File: src/rtl/mcycle_pkg.sv
// mcycle_pkg: shared constants for the multicycle MIPS controller.
// Holds the 4-bit FSM state encodings, the opcodes the controller decodes,
// and the encodings of the datapath mux selects it drives.
package mcycle_pkg;

  // FSM state encodings
  localparam logic [3:0] S_FETCH    = 4'd0;
  localparam logic [3:0] S_DECODE   = 4'd1;
  localparam logic [3:0] S_MEMADR   = 4'd2;
  localparam logic [3:0] S_MEMRD    = 4'd3;
  localparam logic [3:0] S_MEMWB    = 4'd4;
  localparam logic [3:0] S_MEMWR    = 4'd5;
  localparam logic [3:0] S_RTYPEEX  = 4'd6;
  localparam logic [3:0] S_RTYPEWB  = 4'd7;
  localparam logic [3:0] S_BRANCHEX = 4'd8;
  localparam logic [3:0] S_JEX      = 4'd9;
  localparam logic [3:0] S_JALEX    = 4'd10;
  localparam logic [3:0] S_IMMEX    = 4'd11;
  localparam logic [3:0] S_IMMWB    = 4'd12;

  // Opcodes
  localparam logic [5:0] OP_RTYPE = 6'b000000;
  localparam logic [5:0] OP_J     = 6'b000010;
  localparam logic [5:0] OP_JAL   = 6'b000011;
  localparam logic [5:0] OP_BEQ   = 6'b000100;
  localparam logic [5:0] OP_BNE   = 6'b000101;
  localparam logic [5:0] OP_ADDI  = 6'b001000;
  localparam logic [5:0] OP_ANDI  = 6'b001100;
  localparam logic [5:0] OP_ORI   = 6'b001101;
  localparam logic [5:0] OP_LB    = 6'b100000;
  localparam logic [5:0] OP_SB    = 6'b101000;

  // ALU operation select
  localparam logic [2:0] ALUOP_ADD   = 3'b000;
  localparam logic [2:0] ALUOP_SUB   = 3'b001;
  localparam logic [2:0] ALUOP_FUNCT = 3'b010;
  localparam logic [2:0] ALUOP_AND   = 3'b011;
  localparam logic [2:0] ALUOP_OR    = 3'b100;

  // ALU B operand select
  localparam logic [1:0] SRCB_B     = 2'b00;
  localparam logic [1:0] SRCB_ONE   = 2'b01;
  localparam logic [1:0] SRCB_IMM   = 2'b10;
  localparam logic [1:0] SRCB_IMMSH = 2'b11;

  // PC source select
  localparam logic [1:0] PCSRC_ALU    = 2'b00;
  localparam logic [1:0] PCSRC_ALUOUT = 2'b01;
  localparam logic [1:0] PCSRC_JUMP   = 2'b10;

  // Register-file destination select
  localparam logic [1:0] REGDST_RT  = 2'b00;
  localparam logic [1:0] REGDST_RD  = 2'b01;
  localparam logic [1:0] REGDST_R31 = 2'b10;

  // Register-file write-data select
  localparam logic [1:0] M2R_ALUOUT = 2'b00;
  localparam logic [1:0] M2R_MDR    = 2'b01;
  localparam logic [1:0] M2R_PC     = 2'b10;

endpackage

File: src/rtl/mcycle_controller_fetch_beat_ctr.sv
// fetch_beat_ctr: counts instruction-fetch byte beats.
// Ports: clk, rst (sync, active-high), clr (sync clear), en (advance one beat),
//        beat (current beat index), last (beat is the final one),
//        beat_onehot (one-hot decode of beat, used as IR byte-lane enable).
module fetch_beat_ctr #(
  parameter int FETCH_BEATS = 4,
  parameter int BEAT_W      = (FETCH_BEATS > 1) ? $clog2(FETCH_BEATS) : 1
) (
  input  logic                   clk,
  input  logic                   rst,
  input  logic                   clr,
  input  logic                   en,
  output logic [BEAT_W-1:0]      beat,
  output logic                   last,
  output logic [FETCH_BEATS-1:0] beat_onehot
);

  logic [BEAT_W-1:0] beat_r;

  // Beat counter: wraps to zero after the last beat so the next fetch starts at lane 0
  always_ff @(posedge clk) begin
    if (rst) begin
      beat_r <= {BEAT_W{1'b0}};
    end else if (clr) begin
      beat_r <= {BEAT_W{1'b0}};
    end else if (en) begin
      if (last) begin
        beat_r <= {BEAT_W{1'b0}};
      end else begin
        beat_r <= beat_r + BEAT_W'(1);
      end
    end else begin
      beat_r <= beat_r;
    end
  end

  assign beat = beat_r;
  assign last = (beat_r == BEAT_W'(FETCH_BEATS - 1));

  for (genvar i = 0; i < FETCH_BEATS; i++) begin : g_onehot
    assign beat_onehot[i] = (beat_r == BEAT_W'(i));
  end

endmodule

File: src/rtl/mcycle_controller.sv
// mcycle_controller: multicycle MIPS control FSM with byte-serial fetch and a
// memory-ready handshake on every memory access.
// Ports: clk, rst (sync, active-high); op (IR opcode), zero (ALU zero flag),
//        memready (memory completes this cycle); memread/memwrite strobes,
//        iord, alusrca, alusrcb, aluop, pcsource, regwrite, regdst, memtoreg,
//        irwrite (one-hot IR byte lane), pcen, illegal (opcode trap pulse),
//        state_o (current state, debug).
// All outputs are combinational from state, beat, op, zero and memready.
module mcycle_controller
  import mcycle_pkg::*;
#(
  parameter int FETCH_BEATS = 4,
  parameter int BEAT_W      = (FETCH_BEATS > 1) ? $clog2(FETCH_BEATS) : 1
) (
  input  logic                   clk,
  input  logic                   rst,
  input  logic [5:0]             op,
  input  logic                   zero,
  input  logic                   memready,
  output logic                   memread,
  output logic                   memwrite,
  output logic                   iord,
  output logic                   alusrca,
  output logic [1:0]             alusrcb,
  output logic [2:0]             aluop,
  output logic [1:0]             pcsource,
  output logic                   regwrite,
  output logic [1:0]             regdst,
  output logic [1:0]             memtoreg,
  output logic [FETCH_BEATS-1:0] irwrite,
  output logic                   pcen,
  output logic                   illegal,
  output logic [3:0]             state_o
);

  logic [3:0]             state_r;
  logic [3:0]             next_state_s;
  logic                   in_fetch_s;
  logic                   last_beat_s;
  logic [BEAT_W-1:0]      beat_s;
  logic [FETCH_BEATS-1:0] beat_onehot_s;
  logic                   pcwrite_s;
  logic                   branch_s;
  logic                   branch_taken_s;

  assign in_fetch_s = (state_r == S_FETCH);

  // Held at zero outside FETCH so every fetch begins on lane 0 regardless of history
  fetch_beat_ctr #(
    .FETCH_BEATS (FETCH_BEATS),
    .BEAT_W      (BEAT_W)
  ) u_beat_ctr (
    .clk         (clk),
    .rst         (rst),
    .clr         (~in_fetch_s),
    .en          (memready & in_fetch_s),
    .beat        (beat_s),
    .last        (last_beat_s),
    .beat_onehot (beat_onehot_s)
  );

  // State register
  always_ff @(posedge clk) begin
    if (rst) begin
      state_r <= S_FETCH;
    end else begin
      state_r <= next_state_s;
    end
  end

  // Next-state and control decode
  always_comb begin
    next_state_s = state_r;
    memread      = 1'b0;
    memwrite     = 1'b0;
    iord         = 1'b0;
    alusrca      = 1'b0;
    alusrcb      = SRCB_B;
    aluop        = ALUOP_ADD;
    pcsource     = PCSRC_ALU;
    regwrite     = 1'b0;
    regdst       = REGDST_RT;
    memtoreg     = M2R_ALUOUT;
    irwrite      = {FETCH_BEATS{1'b0}};
    illegal      = 1'b0;
    pcwrite_s    = 1'b0;
    branch_s     = 1'b0;

    case (state_r)
      S_FETCH: begin
        memread = 1'b1;
        alusrcb = SRCB_ONE;
        aluop   = ALUOP_ADD;
        // PC+1 and the IR lane are only committed on the beat memory delivers
        if (memready) begin
          irwrite   = beat_onehot_s;
          pcwrite_s = 1'b1;
          if (last_beat_s) begin
            next_state_s = S_DECODE;
          end else begin
            next_state_s = S_FETCH;
          end
        end else begin
          next_state_s = S_FETCH;
        end
      end
      S_DECODE: begin
        // Branch target is precomputed into ALUOut while decoding
        alusrcb = SRCB_IMMSH;
        aluop   = ALUOP_ADD;
        case (op)
          OP_LB, OP_SB:              next_state_s = S_MEMADR;
          OP_ADDI, OP_ANDI, OP_ORI:  next_state_s = S_IMMEX;
          OP_RTYPE:                  next_state_s = S_RTYPEEX;
          OP_BEQ, OP_BNE:            next_state_s = S_BRANCHEX;
          OP_J:                      next_state_s = S_JEX;
          OP_JAL:                    next_state_s = S_JALEX;
          default: begin
            illegal      = 1'b1;
            next_state_s = S_FETCH;
          end
        endcase
      end
      S_MEMADR: begin
        alusrca = 1'b1;
        alusrcb = SRCB_IMM;
        aluop   = ALUOP_ADD;
        if (op == OP_LB) begin
          next_state_s = S_MEMRD;
        end else if (op == OP_SB) begin
          next_state_s = S_MEMWR;
        end else begin
          next_state_s = S_FETCH;
        end
      end
      S_MEMRD: begin
        memread = 1'b1;
        iord    = 1'b1;
        if (memready) begin
          next_state_s = S_MEMWB;
        end else begin
          next_state_s = S_MEMRD;
        end
      end
      S_MEMWB: begin
        regwrite     = 1'b1;
        memtoreg     = M2R_MDR;
        regdst       = REGDST_RT;
        next_state_s = S_FETCH;
      end
      S_MEMWR: begin
        memwrite = 1'b1;
        iord     = 1'b1;
        if (memready) begin
          next_state_s = S_FETCH;
        end else begin
          next_state_s = S_MEMWR;
        end
      end
      S_IMMEX: begin
        alusrca = 1'b1;
        alusrcb = SRCB_IMM;
        case (op)
          OP_ANDI: aluop = ALUOP_AND;
          OP_ORI:  aluop = ALUOP_OR;
          default: aluop = ALUOP_ADD;
        endcase
        next_state_s = S_IMMWB;
      end
      S_IMMWB: begin
        regwrite     = 1'b1;
        regdst       = REGDST_RT;
        memtoreg     = M2R_ALUOUT;
        next_state_s = S_FETCH;
      end
      S_RTYPEEX: begin
        alusrca      = 1'b1;
        alusrcb      = SRCB_B;
        aluop        = ALUOP_FUNCT;
        next_state_s = S_RTYPEWB;
      end
      S_RTYPEWB: begin
        regwrite     = 1'b1;
        regdst       = REGDST_RD;
        next_state_s = S_FETCH;
      end
      S_BRANCHEX: begin
        alusrca      = 1'b1;
        alusrcb      = SRCB_B;
        aluop        = ALUOP_SUB;
        pcsource     = PCSRC_ALUOUT;
        branch_s     = 1'b1;
        next_state_s = S_FETCH;
      end
      S_JEX: begin
        pcwrite_s    = 1'b1;
        pcsource     = PCSRC_JUMP;
        next_state_s = S_FETCH;
      end
      S_JALEX: begin
        // r31 captures the pre-jump PC on the same edge the PC loads the target
        regwrite     = 1'b1;
        regdst       = REGDST_R31;
        memtoreg     = M2R_PC;
        pcwrite_s    = 1'b1;
        pcsource     = PCSRC_JUMP;
        next_state_s = S_FETCH;
      end
      default: begin
        next_state_s = S_FETCH;
      end
    endcase

    // BNE takes the branch on a non-zero compare, BEQ on zero
    if (op == OP_BNE) begin
      branch_taken_s = ~zero;
    end else begin
      branch_taken_s = zero;
    end
    pcen = pcwrite_s | (branch_s & branch_taken_s);
  end

  assign state_o = state_r;

endmodule
File: config.mk
export PLATFORM = ihp-sg13g2
export DESIGN_NAME = mcycle_controller
export DESIGN_NICKNAME = d
export VERILOG_FILES = /design/src/rtl/mcycle_pkg.sv /design/src/rtl/mcycle_controller_fetch_beat_ctr.sv /design/src/rtl/mcycle_controller.sv
export SDC_FILE = /design/constraint.sdc
export NUM_CORES = 1
export LEC_CHECK = 0
export BUFFER_PORTS_ARGS = -buffer_cell sg13g2_buf_2
export CORE_AREA = 20 20 83 86
export CTS_CLUSTER_DIAMETER = 150
export DETAILED_ROUTE_END_ITERATION = 12
export DIE_AREA = 0 0 103 106
export REMOVE_ABC_BUFFERS = 1
export SETUP_SLACK_MARGIN = 0.5
export SYNTH_ARGS = -nofsm -noshare
export SYNTH_HDL_FRONTEND = slang
export SYNTH_HIERARCHICAL = 1
export SYNTH_SLANG_ARGS = --single-unit
File: constraint.sdc
create_clock -name clk -period 1.5 [get_ports clk]
set_input_delay 0.225 -clock clk [delete_from_list [all_inputs] [get_ports clk]]
set_output_delay 0.225 -clock clk [all_outputs]
set_load 0.02 [all_outputs]
==> flow_summary.ini, run 1 <==
[status]
outcome = finished, final reports clean

[worst_hold_path]
hold_path_class = input port to register
hold_depth = 2
min_to = u_beat_ctr/beat[0]
min_from = rst

[global_routing]
grt_usage_pct = 5.12
top_usage_layer = Metal2
grt_use_metal4_pct = 0
grt_use_metal2_pct = 15.0
overflow = 0
grt_pass1_vias = 1044
grt_pass1_wl_mm = 6.36
grt_antenna_before_repair = 0
grt_util_metal3_pct = 6.75
grt_max_degree = 9

[cells_and_area]
seq_area_um2 = 301
syn_to_final_growth_pct = 65.2
nets = 213
final_util_pct = 66.6
num_antenna_cells = 0
finish.instance_area_um2 = 2510
fillers = 197
drive_gt1_share_pct = 42.3
multi_input_area_um2 = 1190

[clock_tree]
clock_latency_ns = 0.14
cts_max_level = 1
clock_path_buffers = 2
clock_sinks = 6
cts.clk_slew.worst_paths_ns = 0.04
cts-root-buf = buf_2
cts_tree = built
cts_buffers = 3
ctsHoldBuffers = 0

[worst_setup_path]
r2r_cells = 7
cp.arrival_ns = 1.02
crit_fanout = 5
required_ns = 1.27
startpoint_type = register
r2r-start = state_o[3]
worstSetupPathType = register to primary output
end_kind = primary output
reg2reg_slack_ns = 0.41
r2r_end = u_beat_ctr/beat[1]

[floorplanning]
start_util_pct = 40.3
num_tap_cells = 0
die_h_um = 106
die_area_um2 = 10900
core_area_um2 = 3770
fp.dieW_um = 103
placementRows = 16
ioPinCount = 36

[timing]
post-route-period-util_pct = 82.8
setup_viol = 0
fin_skew_ns = 0.00275
rsz0062_at_grt = true
drv_fanout = 0
hold_viol = 0
slew_headroom_pct = 93.1
finalMaxSlewViolations = 0
worst_slew_pin_slew_ns = 0.173
min_period_ns = 1.24
fmax_mhz = 805
fin_setup_tns_ns = 0

[synth]
synth_area_leaders = dfrbpq_1 (19%), o21ai_1 (7.7%), nor2_1 (7.2%)
synth_top_area_share_pct = 19.3
synth.distinct_cells = 30
synth_largest_area_cell = dfrbpq_1
ys_seq_elements = 6
yosysMostFrequentCell = nor2_1
synth.top_cells.by_count = nor2_1 (15), o21ai_1 (13), a21oi_1 (12)
seq_area_frac_synth_pct = 19.3
ys_warn_count = 4
ys.flop_type = dfrbpq_1
netlist_area_um2 = 1520
synth_area_per_cell_um2 = 11.2
synthCells = 136

[detailed_routing]
wl_per_cell_um = 24.4
first_pass_iters = 4
route.detailed.drc = 0
via_per_inst = 5.69
wirelength_mm = 4.90
ant_nets = 0
first_iter_violations = 109
vias = 1144

[place]
io_buffers = 35
gp_congestion = 0.491
postPlaceCellArea_um2 = 1840
dp_hpwl_mm = 3.17

[pwr]
p_leak_uw = 0.101
total_power_uw = 395
vdd_drop_max_mv = 1.53
power_density_nw_per_um2 = 157

[flow_run]
maxCapViolations = 0
-- final cells by class --
type | instances | share of cell area [%]
tie cells | 6 | 1.73
clock buffers | 3 | 1.08
multi-input cells | 111 | 47.5
flip-flops and latches | 6 | 12.0
repair buffers | 68 | 35.7
inverters | 7 | 2.02
-- per-stage QoR --
stage	std cells	hold WS, ns	worst slack [ns]
after CTS	189	0.223	0.245
after floorplan	130	0.281	0.288
final	201	0.225	0.258
after global routing	201	0.215	0.193
after global placement	177	0.364	0.296
after detailed placement	177	0.367	0.270
-- how the worst max path moves through the flow --
stage,slack (ns),to,from
after floorplan,0.29,aluop[0],state_o[2]
after global placement,0.30,pcen,op[5]
after detailed placement,0.27,irwrite[2],state_o[2]
after CTS,0.24,pcen,state_o[3]
after global routing,0.19,aluop[1],state_o[2]
final,0.26,pcen,state_o[3]
-- cell usage in the layout (no fill, tap or decap), types with 4 or more instances in the layout --
master    instances
o21ai_1          13
nor3_1            6
or2_1             6
a21oi_1          11
buf_1            17
inv_1             6
nor4_2            4
nand2_2           4
buf_2            34
nand2b_1          6
nor3_2            4
nor2_2            7
nor2_1            9
dfrbpq_2          4
and2_1            8
nand2b_2          4
buf_8            19
nor2b_1           6
tiehi             6
-- what timing repair did --
item,in CTS,in global routing
setup buffers,9,12
setup endpoints to repair,30,28
pin swaps,10,16
gates resized for setup,29,42
-- registers in the layout, summed over array words and instances, names as in the netlist --
signal	cells
u_beat_ctr/beat	2
state_o	4
-- kinds of logic (layout without fill, tap and decap cells) --
| kind of cell | Yosys count | count (layout) | synth area share [%] |
|---|---|---|---|
| XOR/XNOR | 4 | 4 | 3.81 |
| buffers and inverters | 17 | 78 | 9.89 |
| other | 2 | 6 | 0.954 |
| flip-flops | 6 | 6 | 19.3 |
| AO/OA/AOI/OAI | 30 | 30 | 19.2 |
| AND/OR/NAND/NOR | 77 | 77 | 46.8 |
-- power by group --
group / internal [uW] / switching [uW]
clock: 39.2 / 33.2
sequential: 224 / 4.78
combinational: 47.8 / 46.6
total: 311 / 84.6
-- metal layers --
layer,routed length (um),share of wire (%)
Metal2,3050,62
Metal3,1670,34
Metal4,177,3.6
Metal5,0,0
-- worst max-delay path: stages (launching register included) --
cell      delay, ns
dfrbpq_2       0.21
buf_1          0.13
and2_1         0.11
a21oi_1        0.04
or2_1          0.11
a221oi_1       0.14
buf_2          0.13
(Power assumes the default switching activity.)
==> inputs of run 2 (changes only) <==
- PLACE_DENSITY: unset -> 0.66
- clock period: 1.5 -> 1 ns (I/O delays scaled with it)
==> run 2 against run 1 <==
The run now ends with negative setup slack unresolved. Sequential share of layout area decreased by 1.6 points. Routed wire length increased by 12%. Largest power group unchanged. Total power increased by 52%. Register-to-register slack got worse by 0.54 ns. Setup slack got worse by 0.46 ns. Utilization increased by 11 points. Largest cell class is now non-clock buffers. Die area unchanged.
==> flow_summary.ini, run 2 (synthesis gave the netlist of run 1 again) <==
[status]
outcome = finished, violations left
violations = negative setup slack

[place]
dp_hpwl_mm = 3.31
gp_congestion = 0.495
postPlaceCellArea_um2 = 2010
io_buffers = 35

[floorplanning]
start_util_pct = 40.3
fp.dieW_um = 103
ioPinCount = 36
die_h_um = 106
placementRows = 16
die_area_um2 = 10900
num_tap_cells = 0
core_area_um2 = 3770

[global_routing]
grt_antenna_before_repair = 0
grt_use_metal2_pct = 21.3
grt_pass1_wl_mm = 7.93
grt_max_degree = 8
grt_pass1_vias = 1158
grt_usage_pct = 6.54
grt_use_metal4_pct = 0
grt_util_metal3_pct = 7.11
top_usage_layer = Metal2
overflow = 0

[clock_tree]
cts_buffers = 3
clock_sinks = 6
clock_latency_ns = 0.14
cts_max_level = 1
cts_tree = built
clock_path_buffers = 2
cts-root-buf = buf_2
ctsHoldBuffers = 0
cts.clk_slew.worst_paths_ns = 0.04

[timing]
worst_slew_pin_slew_ns = 0.201
fmax_mhz = 829
min_period_ns = 1.21
drv_fanout = 0
fin_skew_ns = 0.00176
slew_headroom_pct = 92.0
setup_ws_ns = -0.206
finalMaxSlewViolations = 0
hold_viol = 0
setup_viol = 26
post-route-period-util_pct = 121
rsz0062_at_grt = true

[cells_and_area]
num_antenna_cells = 0
fillers = 150
drive_gt1_share_pct = 39.2
layout_commonest_cell = buf_1
seq_area_um2 = 301
final_util_pct = 77.2
largest_register_ff_count = 4
multi_input_area_um2 = 1180
finish.instance_area_um2 = 2910
final_cell_mix = buf_1 (33), buf_2 (31), buf_8 (21)
nets = 234
syn_to_final_growth_pct = 91.4

[pwr]
p_sw_uw = 135
netSwitchingFraction_pct = 22.5
power_density_nw_per_um2 = 207
p_leak_uw = 0.0924
combinationalPowerShare_pct = 24.1
p_int_uw = 467
vdd_drop_max_mv = 2.49
seqPwrFrac_pct = 57.0
power_frac_clock_pct = 18.9

[worst_setup_path]
required_ns = 0.85
crit_fanout = 4
startpoint_type = register
r2r_cells = 8
worstSetupPathType = register to primary output
cp.arrival_ns = 1.06
end_kind = primary output

[worst_hold_path]
hold_depth = 2
hold_path_class = input port to register

[detailed_routing]
route.detailed.drc = 0
metal4_length_um = 556
first_pass_iters = 4
first_iter_violations = 170
vias = 1309
ant_nets = 0
wl_per_cell_um = 24.7
route.metal3.wl_mm = 1.80
wirelength_mm = 5.48
via_per_inst = 5.90
wl_metal2_mm = 3.10

[flow_run]
maxCapViolations = 0
## run 2: cell types whose count changed in the layout (fill, tap and decap cells not counted), sizes merged
cell,previous run,this run
buf,71,92
## run 2: power groups by stage
stage / Clock (uW) / Sequential [uW] / Combinational [uW]
3_5_place_dp: 0 / 346 / 116
6_report: 114 / 344 / 145
5_1_grt: 126 / 344 / 158
2_1_floorplan: 0 / 345 / 62.5
4_1_cts: 111 / 343 / 138
3_3_place_gp: 0 / 345 / 112
## run 2: path summary, 6_finish.rpt
kind | from | slack [ns] | endpoint
setup / recovery | state_o[2] | -0.21 | aluop[0]
hold / removal | rst | 0.15 | u_beat_ctr/beat[1]
setup reg to reg | state_o[1] | -0.13 | state_o[2]
hold reg to reg | u_beat_ctr/beat[0] | 0.39 | u_beat_ctr/beat[0]
## run 2: layer usage
metal	vias up	share of wire (%)
Metal5	-	0.51
Metal1	630	-
Metal4	3	10
Metal3	83	33
Metal2	593	56
## run 2: area by class of cell
class | instances | share of cell area (%)
Multi-Input combinational cell | 111 | 40.7
Sequential cell | 6 | 10.3
Timing Repair Buffer | 89 | 44.8
Clock buffer | 3 | 0.934
Inverter | 7 | 1.74
Tie cell | 6 | 1.49
## run 2: what timing repair did
action	4_1_cts	5_1_grt
setup buffers	13	10
gates resized for setup	58	20
endpoints found under the setup margin	32	32
pin swaps	13	13
## run 2: stage by stage
step / total power [uW] / TNS (ns) / setup slack [ns] / std cells / hold WS [ns]
floorplan: 407 / -1.38 / -0.137 / 130 / 0.206
global placement: 458 / -0.0284 / -0.0200 / 196 / 0.300
detailed placement: 462 / -0.0836 / -0.0566 / 196 / 0.304
CTS: 592 / -0.866 / -0.0787 / 212 / 0.151
global route: 628 / -4.77 / -0.255 / 222 / 0.148
finish: 603 / -2.93 / -0.206 / 222 / 0.152
## run 2: worst max-delay path, cell delays in order (launching register included)
cell,delay (ns)
dfrbpq_2,0.20
nand2b_1,0.11
or2_1,0.14
nor4_2,0.22
or2_1,0.16
buf_8,0.09
==> inputs of run 3 (changes only) <==
- PLACE_DENSITY: 0.66 -> unset
- clock period: 1 -> 1.4 ns (I/O delays scaled with it)
==> run 3 against run 2 <==
The run now ends clean. Clock power decreased by 33%. Clock-buffer cell count is the same. Via count grew 0.84%. Setup slack better by 0.40 ns. Non-clock buffer count fell by 5. Clock skew hardly changed. Global-route usage fell by 0.68 points. Sequential share of layout area is 0.55 points higher. Cell count fell by 2.3%. Largest cell class is now multi-input gates.
==> flow_summary.ini, run 3 (synthesis gave the netlist of run 1 again) <==
[status]
outcome = finished, final reports clean

[timing]
post-route-period-util_pct = 86.4
slew_headroom_pct = 92.9
worst_slew_pin_slew_ns = 0.177
setup_viol = 0
fin_skew_ns = 0.00154
drv_fanout = 0
hold_viol = 0
fmax_mhz = 827
rsz0062_at_grt = true
finalMaxSlewViolations = 0
min_period_ns = 1.21
fin_setup_tns_ns = 0

[global_routing]
grt_antenna_before_repair = 0
grt_max_degree = 9
grt_usage_pct = 5.86
grt_pass1_vias = 1123
overflow = 0
grt_pass1_wl_mm = 7.20

[worst_hold_path]
hold_path_class = input port to register

[pwr]
power_density_nw_per_um2 = 154
vdd_drop_max_mv = 2.69
combinationalPowerShare_pct = 24.6
p_leak_uw = 0.0944
total_power_uw = 427
power_frac_clock_pct = 17.9
p_sw_uw = 94.2
seqPwrFrac_pct = 57.4
p_int_uw = 332
netSwitchingFraction_pct = 22.1

[cells_and_area]
seq_area_um2 = 301
num_antenna_cells = 0
syn_to_final_growth_pct = 81.8
fillers = 172
largest_register_ff_count = 4
drive_gt1_share_pct = 45.6
nets = 229
multi_input_area_um2 = 1230
layout_commonest_cell = buf_2
final_cell_mix = buf_2 (32), buf_1 (26), buf_8 (24)

[detailed_routing]
wl_per_cell_um = 25.7
via_per_inst = 6.08
first_pass_iters = 4
ant_nets = 0
vias = 1320
first_iter_violations = 125
route.detailed.drc = 0
wirelength_mm = 5.58

[worst_setup_path]
startpoint_type = register
end_kind = primary output
crit_path_top_delay_cell = dfrbpq_2
worstSetupPathType = register to primary output
crit_family = simple AND/OR/NAND/NOR gates
required_ns = 1.19
crit_fanout = 4
cp.arrival_ns = 1.00
crit_top_cell = or2_1
path_buf_inv = 1
slowest_delay_ns = 0.20
path_cells = nand2b_1 -> or2_1 -> nor4_2 -> or2_1 -> buf_8

[floorplanning]
num_tap_cells = 0
fp.dieW_um = 103
ioPinCount = 36
placementRows = 16
start_util_pct = 40.3
die_h_um = 106
core_area_um2 = 3770
die_area_um2 = 10900

[clock_tree]
clock_path_buffers = 2
cts.clk_slew.worst_paths_ns = 0.03
ctsHoldBuffers = 0
cts_max_level = 1
clock_latency_ns = 0.14
cts-root-buf = buf_2
cts_buffers = 3
cts_tree = built
clock_sinks = 6

[place]
gp_congestion = 0.494
dp_hpwl_mm = 3.08
io_buffers = 35

[flow_run]
maxCapViolations = 0
## run 3: cell types whose count changed in the layout (fill, tap and decap cells not counted), moves of 3 or more
cell	change
buf_1	-7
buf_16	-6
buf_4	+4
buf_8	+3
nor2_1	-5
nor2_2	+5
## run 3: path summary, 6_finish.rpt
check	start	endpoint	slack, ns	cells past startpoint
hold / removal	rst	u_beat_ctr/beat[1]	0.22	2
hold reg to reg	u_beat_ctr/beat[1]	u_beat_ctr/beat[1]	0.41	2
setup / recovery	state_o[2]	aluop[0]	0.19	5
setup reg to reg	state_o[2]	state_o[3]	0.20	8
## run 3: worst register-to-register path, delay by kind of cell (launching register included)
| family | cells | stage delay, ns |
|---|---|---|
| AO/OA/AOI/OAI | 2 | 0.17 |
| buffers and inverters | 4 | 0.34 |
| flip-flops | 1 | 0.20 |
| AND/OR/NAND/NOR | 2 | 0.36 |
## run 3: cell type report
type,instances,share of cell area [%]
timing repair buffer,84,40.5
sequential,6,10.9
inverter,7,1.57
multi-input combinational,111,44.5
clock buffer,3,0.984
tie,6,1.57
## run 3: layer usage
layer,GRT usage [%],vias up,routed length [um]
Metal1,-,624,-
Metal5,0,-,0
Metal4,0,0,233
Metal3,7.11,51,1960
Metal2,18.0,645,3390
## run 3: stage by stage
| stage | hold slack, ns | util (%) | instances | instance area (um^2) | setup slack [ns] |
|---|---|---|---|---|---|
| 2_1_floorplan | 0.266 | - | 130 | 1440 | 0.203 |
| 3_3_place_gp | 0.359 | 48.8 | 177 | 1840 | 0.209 |
| 3_5_place_dp | 0.359 | 48.8 | 177 | 1840 | 0.205 |
| 4_1_cts | 0.210 | 64.5 | 205 | 2430 | 0.229 |
| 5_1_grt | 0.209 | 73.3 | 217 | 2770 | 0.108 |
| 6_report | 0.222 | 73.3 | 217 | 2770 | 0.190 |
## run 3: repair_timing
action	CTS	global route
endpoints found under the setup margin	31	30
pin swaps	23	18
resized for setup	64	27
setup buffers	25	12
## run 3: power by group through the flow
stage / Clock (uW) / Combinational [uW] / Sequential [uW]
2_1_floorplan: 0 / 44.7 / 246
3_3_place_gp: 0 / 76.1 / 247
3_5_place_dp: 0 / 78.4 / 247
4_1_cts: 77.8 / 94.0 / 245
5_1_grt: 89.1 / 113 / 245
6_report: 76.6 / 105 / 245
